$ cat src/rtl/mips_pkg.sv
// Shared MIPS decode definitions: opcode constants, the link register index,
// the ID/EX control-field bundle and the immediate-extension classifier.
package mips_pkg;

    localparam logic [5:0] OP_RTYPE = 6'h00;
    localparam logic [5:0] OP_J     = 6'h02;
    localparam logic [5:0] OP_JAL   = 6'h03;
    localparam logic [5:0] OP_BEQ   = 6'h04;
    localparam logic [5:0] OP_BNE   = 6'h05;
    localparam logic [5:0] OP_ADDI  = 6'h08;
    localparam logic [5:0] OP_ADDIU = 6'h09;
    localparam logic [5:0] OP_SLTI  = 6'h0A;
    localparam logic [5:0] OP_SLTIU = 6'h0B;
    localparam logic [5:0] OP_ANDI  = 6'h0C;
    localparam logic [5:0] OP_ORI   = 6'h0D;
    localparam logic [5:0] OP_XORI  = 6'h0E;
    localparam logic [5:0] OP_LUI   = 6'h0F;
    localparam logic [5:0] OP_LW    = 6'h23;
    localparam logic [5:0] OP_SW    = 6'h2B;

    localparam logic [4:0] REG_RA = 5'd31;

    // Destination always comes from a 5-bit instruction field, so it fits here
    // regardless of the register-file address width.
    typedef struct packed {
        logic [5:0]  op;
        logic [5:0]  funct;
        logic [4:0]  shamt;
        logic [25:0] jaddr;
        logic [4:0]  dst;
        logic        wr_en;
        logic        is_load;
    } id_ex_ctrl_t;

    typedef enum logic [1:0] {
        EXT_NONE,
        EXT_SIGN,
        EXT_ZERO,
        EXT_LUI
    } ext_kind_t;

    function automatic ext_kind_t ext_kind(input logic [5:0] op);
        case (op)
            OP_ADDI, OP_ADDIU, OP_SLTI, OP_SLTIU,
            OP_BEQ, OP_BNE, OP_LW, OP_SW:  return EXT_SIGN;
            OP_ANDI, OP_ORI, OP_XORI:      return EXT_ZERO;
            OP_LUI:                        return EXT_LUI;
            default:                       return EXT_NONE;
        endcase
    endfunction

endpackage

$ cat src/rtl/regfile_2r1w.sv
// Two-read, one-write register file with asynchronous clear, r0 tied to zero
// and same-cycle write-to-read bypass.
module regfile_2r1w
    import mips_pkg::*;
#(
    parameter  int DATA_W = 32,
    parameter  int REG_N  = 32,
    localparam int AW     = $clog2(REG_N)
) (
    input  logic              clk,
    input  logic              rst_n,
    input  logic [AW-1:0]     raddr1,
    input  logic [AW-1:0]     raddr2,
    output logic [DATA_W-1:0] rdata1,
    output logic [DATA_W-1:0] rdata2,
    input  logic              we,
    input  logic [AW-1:0]     waddr,
    input  logic [DATA_W-1:0] wdata
);

    logic [DATA_W-1:0] mem_q [REG_N];
    logic              wr_hit;

    assign wr_hit = we && (waddr != '0) && (32'(waddr) < REG_N);

    // NOTE: the clear must reach every entry asynchronously, so the storage is
    // built from resettable flops rather than an inferred RAM macro.
    always_ff @(posedge clk or negedge rst_n) begin
        if (!rst_n) begin
            for (int i = 0; i < REG_N; i++) begin
                mem_q[i] <= '0;
            end
        end else if (wr_hit) begin
            mem_q[waddr] <= wdata;
        end
    end

    function automatic logic [DATA_W-1:0] read_port(input logic [AW-1:0] addr);
        if (addr == '0 || 32'(addr) >= REG_N) begin
            return '0;
        end
        if (wr_hit && addr == waddr) begin
            return wdata;
        end
        return mem_q[addr];
    endfunction

    always_comb begin
        rdata1 = read_port(raddr1);
        rdata2 = read_port(raddr2);
    end

endmodule

$ cat src/rtl/id_stage_pipe.sv
// MIPS instruction-decode stage: operand read with bypass, immediate extension,
// destination select, load-use stall and a valid/ready ID/EX register.
module id_stage_pipe
    import mips_pkg::*;
#(
    parameter  int DATA_W = 32,
    parameter  int REG_N  = 32,
    localparam int AW     = $clog2(REG_N)
) (
    input  logic              CLK,
    input  logic              RST,
    input  logic              in_valid,
    output logic              in_ready,
    input  logic [31:0]       Ins,
    input  logic              flush,
    input  logic              wb_en,
    input  logic [AW-1:0]     wb_addr,
    input  logic [DATA_W-1:0] wb_data,
    input  logic              ex_ready,
    output logic              out_valid,
    output logic [DATA_W-1:0] Rdata1,
    output logic [DATA_W-1:0] Rdata2,
    output logic [DATA_W-1:0] Ed32,
    output logic [5:0]        op,
    output logic [5:0]        funct,
    output logic [4:0]        shamt,
    output logic [AW-1:0]     dst,
    output logic              wr_en,
    output logic              is_load,
    output logic [25:0]       jaddr
);

    logic [5:0]  ins_op;
    logic [4:0]  ins_rs, ins_rt, ins_rd;
    logic [15:0] ins_imm;

    assign ins_op  = Ins[31:26];
    assign ins_rs  = Ins[25:21];
    assign ins_rt  = Ins[20:16];
    assign ins_rd  = Ins[15:11];
    assign ins_imm = Ins[15:0];

    logic [DATA_W-1:0] rf_rdata1, rf_rdata2;

    regfile_2r1w #(
        .DATA_W (DATA_W),
        .REG_N  (REG_N)
    ) u_regfile (
        .clk    (CLK),
        .rst_n  (RST),
        .raddr1 (AW'(ins_rs)),
        .raddr2 (AW'(ins_rt)),
        .rdata1 (rf_rdata1),
        .rdata2 (rf_rdata2),
        .we     (wb_en),
        .waddr  (wb_addr),
        .wdata  (wb_data)
    );

    logic              out_valid_q, out_valid_d;
    id_ex_ctrl_t       ctrl_q, ctrl_d;
    logic [DATA_W-1:0] rdata1_q, rdata1_d;
    logic [DATA_W-1:0] rdata2_q, rdata2_d;
    logic [DATA_W-1:0] ed32_q, ed32_d;

    id_ex_ctrl_t       dec_ctrl;
    logic [DATA_W-1:0] dec_ed32;
    logic              uses_rs, uses_rt;
    logic              stall, transfer;

    always_comb begin
        dec_ctrl         = '0;
        dec_ctrl.op      = ins_op;
        dec_ctrl.funct   = Ins[5:0];
        dec_ctrl.shamt   = Ins[10:6];
        dec_ctrl.jaddr   = Ins[25:0];
        dec_ctrl.is_load = (ins_op == OP_LW);

        case (ins_op)
            OP_RTYPE:                                  dec_ctrl.dst = ins_rd;
            OP_JAL:                                    dec_ctrl.dst = REG_RA;
            OP_ADDI, OP_ADDIU, OP_SLTI, OP_SLTIU,
            OP_ANDI, OP_ORI, OP_XORI, OP_LUI, OP_LW:   dec_ctrl.dst = ins_rt;
            default:                                   dec_ctrl.dst = '0;
        endcase
        // Non-writers already decode to r0, so a zero destination covers both.
        dec_ctrl.wr_en = (dec_ctrl.dst != '0);

        case (ext_kind(ins_op))
            EXT_SIGN: dec_ed32 = DATA_W'($signed(ins_imm));
            EXT_ZERO: dec_ed32 = DATA_W'(ins_imm);
            EXT_LUI:  dec_ed32 = DATA_W'($signed({ins_imm, 16'h0000}));
            default:  dec_ed32 = '0;
        endcase

        uses_rs = !(ins_op inside {OP_J, OP_JAL, OP_LUI});
        uses_rt = ins_op inside {OP_RTYPE, OP_SW, OP_BEQ, OP_BNE};
    end

    assign stall = out_valid_q && ctrl_q.is_load && ctrl_q.wr_en &&
                   ((uses_rs && ins_rs == ctrl_q.dst) ||
                    (uses_rt && ins_rt == ctrl_q.dst));

    assign in_ready = RST && !flush && !stall && (!out_valid_q || ex_ready);
    assign transfer = in_valid && in_ready;

    // NOTE: every _d gets its hold value first so no path through the
    // conditionals leaves a signal unassigned and infers a latch.
    always_comb begin
        out_valid_d = out_valid_q;
        ctrl_d      = ctrl_q;
        rdata1_d    = rdata1_q;
        rdata2_d    = rdata2_q;
        ed32_d      = ed32_q;
        if (transfer) begin
            out_valid_d = 1'b1;
            ctrl_d      = dec_ctrl;
            rdata1_d    = rf_rdata1;
            rdata2_d    = rf_rdata2;
            ed32_d      = dec_ed32;
        end else if (flush || ex_ready) begin
            out_valid_d = 1'b0;
        end
    end

    // NOTE: state updates use <= so all flops sample pre-edge values together.
    always_ff @(posedge CLK or negedge RST) begin
        if (!RST) begin
            out_valid_q <= 1'b0;
            ctrl_q      <= '0;
            rdata1_q    <= '0;
            rdata2_q    <= '0;
            ed32_q      <= '0;
        end else begin
            out_valid_q <= out_valid_d;
            ctrl_q      <= ctrl_d;
            rdata1_q    <= rdata1_d;
            rdata2_q    <= rdata2_d;
            ed32_q      <= ed32_d;
        end
    end

    assign out_valid = out_valid_q;
    assign Rdata1    = rdata1_q;
    assign Rdata2    = rdata2_q;
    assign Ed32      = ed32_q;
    assign op        = ctrl_q.op;
    assign funct     = ctrl_q.funct;
    assign shamt     = ctrl_q.shamt;
    assign dst       = AW'(ctrl_q.dst);
    assign wr_en     = ctrl_q.wr_en;
    assign is_load   = ctrl_q.is_load;
    assign jaddr     = ctrl_q.jaddr;

endmodule

$ cat config.mk
export PLATFORM = asap7
export DESIGN_NAME = id_stage_pipe
export DESIGN_NICKNAME = d
export VERILOG_FILES = /design/src/rtl/mips_pkg.sv /design/src/rtl/regfile_2r1w.sv /design/src/rtl/id_stage_pipe.sv
export SDC_FILE = /design/constraint.sdc
export NUM_CORES = 2
export LEC_CHECK = 0
export ABC_CLOCK_PERIOD_IN_PS = 642
export BUFFER_PORTS_ARGS = -buffer_cell BUFx4_ASAP7_75t_R
export CAP_MARGIN = 10
export CORE_MARGIN = 2.5
export CORE_UTILIZATION = 45
export CORNER = BC
export CTS_CLUSTER_DIAMETER = 15
export DETAILED_ROUTE_END_ITERATION = 10
export PLACE_DENSITY = 0.66
export SLEW_MARGIN = 20
export SYNTH_ARGS = -nofsm -noshare
export SYNTH_HDL_FRONTEND = slang
export SYNTH_SLANG_ARGS = --single-unit
export TNS_END_PERCENT = 50
$ cat constraint.sdc
# times in ps, capacitances in fF
create_clock -name CLK -period 642 [get_ports CLK]
set_input_delay 32.1 -clock CLK [delete_from_list [all_inputs] [get_ports CLK]]
set_output_delay 32.1 -clock CLK [all_outputs]
set_load 1 [all_outputs]
==> flow_summary_export.csv <==
group,metric,value,unit
synthesis,yosysWarnings,1,
power_and_ir_drop,combPwrFrac,30.6,%
sta,finalHoldViolCount,0,
clock_tree,clock-root-buffer,"BUFx16f",
clock_tree,cts_setup_buffers,0,
sta,setup_viol_count_final,0,
floorplan,dieWidth,52.2,um
floorplan,floorplan.initialDensity,45.3,%
synthesis,seq_area_frac_synth,42.6,%
setup_path,cp_data_arrival_time,549,ps
power_and_ir_drop,power.switching,2.93,mW
global_routing,grt_usage,13.7,%
power_and_ir_drop,p_int,6.32,mW
clock_tree,cts_sinks,1128,
clock_tree,cts_max_path_buffers,3,
power_and_ir_drop,switching_share,31.7,%
status,outcome,"complete, but fails checks",
clock_tree,cts_tree,"done",
power_and_ir_drop,irDropWorstVdd,4270,uV
finish,final_nets,8723,
route,route.detailed.drc,0,
finish,nFillCells,11100,
placed_design,placed_cells,8773,
route,wl_per_cell,3.55,um
global_routing,grt_overflow,0,
job,max_cap_violations,0,
sta,finalCriticalPeriod,474,ps
floorplan,pin_count,223,
finish,diodes,0,
finish,seqCellArea,428,sq um
setup_path,startpoint_type,"flop",
setup_path,critical-path-top-delay-family,"simple AND/OR/NAND/NOR gates",
synthesis,synth_ff_type,"DFFASRHQNx1",
global_routing,grt_pass1_vias,66200,
floorplan,die_h,52.2,um
sta,timing_worst_slew_pin_value,338,ps
sta,tns,0,ps
synthesis,avgSynthCellArea,0.131,sq um
setup_path,required,717,ps
power_and_ir_drop,powerDensity,8420,nW/um^2
clock_tree,clk_pin_slew,16,ps
power_and_ir_drop,sequentialPowerShare,42.2,%
sta,fmax,2110,MHz
global_routing,grt_max_degree,135,
route,routed_wl,32400,um
route,drtIter0Drc,2858,
synthesis,netlist_area,1000,sq um
synthesis,synth_area_leaders,"DFFASRHQNx1, AO21x1, NOR2x1",
route,drt-vias-per-instance,8.82,
placed_design,place_congestion,0.592,
setup_path,worstSetupPathType,"reg2reg",
sta,period_share,73.8,%
power_and_ir_drop,clkPwrFrac,27.2,%
placed_design,hpwl,18500,um
sta,rsz0062_at_grt,"no",
sta,worst_clock_skew,10.7,ps
floorplan,fp-row-count,174,
sta,drv_slew,28,
synthesis,yosysMostFrequentCell,"AO21x1",
synthesis,yosys.area.top_type,"DFFASRHQNx1",
clock_tree,htreeDepth,2,
clock_tree,clock_latency,85,ps
floorplan,die-area,2730,sq um
setup_path,cp_num_buf_inv,4,
clock_tree,numCtsBuffers,61,
status,violations,"max-slew violations",
synthesis,netlist.area_leader.share,42.6,%
power_and_ir_drop,leakagePower,552,nW
route,ant_nets,0,
synthesis,netlist_instances,7640,
setup_path,crit_path_max_incr_delay,64,ps
finish,drive_above_1_share,22.8,%
synthesis,ys_top_cells_by_count,"AO21x1, DFFASRHQNx1, NOR2x1, OA211x2, NAND2x1",
hold_path,hold_path.class,"in2reg",
setup_path,worstPathMaxFanout,92,
floorplan,core,2210,sq um
synthesis,synth_cell_types,40,
finish,synthToLayoutAreaGrowth,9.36,%
finish,layout.cells.non_filler,9136,
setup_path,path_common_cell,"BUFx2",
global_routing,grt_first_pass_wirelength,45100,um
placed_design,portBuffers,222,
route,first_pass_iters,6,
synthesis,async_flop_share,100,%
setup_path,cp-end-kind,"flop",
finish,multi_input_area,489,sq um
setup_path,cp_slowest_cell,"NAND2x2",
route,vias,80600,
synthesis,synth-seq-cells,1128,
sta,worst_slew_margin_rel,-5.67,%
setup_path,path_cells,"XNOR2x2, OR4x1, OR3x1, OA33x2, NAND2x2, BUFx6f, OAI21x1, BUFx2, BUFx2, BUFx2",
==> worst min-delay path, stage by stage <==
cell    delay [ps]
BUFx2           11
BUFx2           12
BUFx4           19
OR2x2           16
AO32x1          18
==> final cells by class <==
type                            count  share of cell area [%]
Tap cell                          436                    1.16
Inverter                          670                    2.68
Tie cell                         1128                    4.50
Clock buffer                       88                    2.87
Timing Repair Buffer              578                    5.02
Sequential cell                  1128                    39.0
Multi-Input combinational cell   5081                    44.6
Clock inverter                     27                   0.238
==> worst paths after layout <==
check | endpoint | start | slack (ps) | cells after the start
worst max-delay path | out_valid$_DFFE_PN0P_ | dst[0]$_DFFE_PN0P_ | 168 | 10
worst min-delay path | Rdata1[14]$_DFFE_PN0P_ | wb_data[14] | 13 | 5
worst max register to register | out_valid$_DFFE_PN0P_ | dst[0]$_DFFE_PN0P_ | 168 | 10
worst min register to register | Ed32[11]$_DFFE_PN0P_ | Ed32[11]$_DFFE_PN0P_ | 48 | 2
max in group asynchronous | u_regfile.mem_q[856]$_DFFE_PN0P_ | RST | 300 | 8
min in group asynchronous | u_regfile.mem_q[778]$_DFFE_PN0P_ | RST | 15 | 5
==> registers in the layout (all words and copies together), names as in the netlist <==
name	count
dst	5
is_load	1
shamt	4
Rdata1	32
jaddr	17
wr_en	1
Ed32	32
funct	5
u_regfile.mem_q	992
out_valid	1
Rdata2	32
op	6
==> per-stage QoR <==
stage                     worst slack (ps)  power (mW)  hold slack [ps]  util [%]  cell area, sq um
after floorplan                        398        6.18             15.2         -              1050
after global placement                 186        6.66             36.7      47.1              1040
after detailed placement               185        6.69             36.8      47.1              1040
after CTS                              232        9.20           0.0310      49.4              1090
after global routing                   212        9.46             6.67      49.6              1100
final                                  168        9.25             13.4      49.6              1100
==> metal layers <==
layer / vias to the layer above / routed length, um / GRT usage [%]
M7: - / 4 / 0
M6: 2 / 14 / 0
M5: 14 / 643 / 1.86
M4: 499 / 5650 / 4.91
M3: 7842 / 15400 / 27.4
M2: 45500 / 10700 / 32.6
M1: 26700 / - / -
==> power groups by stage <==
stage	Combinational (mW)	Clock (mW)	Sequential, mW
after detailed placement	2.74	0	3.94
after CTS	2.79	2.51	3.90
after floorplan	2.31	0	3.88
after global routing	2.94	2.59	3.93
after global placement	2.72	0	3.94
final	2.83	2.51	3.90
==> layout by cell type, fill, tap and decap left out, types with 31 or more instances in the layout <==
master	count
AND2x2	228
BUFx2	240
OR2x2	78
NAND2x1	734
BUFx3	78
INVx1	663
BUFx4	218
OR4x1	72
AOI221x1	33
AO21x1	1360
TIEHIx1	1128
AO221x1	103
BUFx24	58
NOR2x1	1060
OA21x2	177
OA211x2	749
DFFASRHQNx1	1128
BUFx6f	31
AND3x1	85
OR3x1	163
AO32x1	37
OAI21x1	55
AO22x1	32
==> timing repair <==
| item | in CTS | in global routing |
|---|---|---|
| gates resized for setup | 0 | 0 |
| hold buffers | 236 | 0 |
| endpoints found under the hold margin | 1240 | 0 |
==> kinds of logic (layout without fill, tap and decap cells) <==
kind of cell    after synthesis  after routing  share of synthesized area (%)
compound gates             2593           2593                           26.7
xor+xnor                     20             20                          0.324
buf+inv                    1430           1363                           8.66
flops                      1128           1128                           42.6
other cells                   1           1128                        0.00436
simple gates               2468           2468                           21.7
Note: power is estimated with default switching activity, not from simulation.
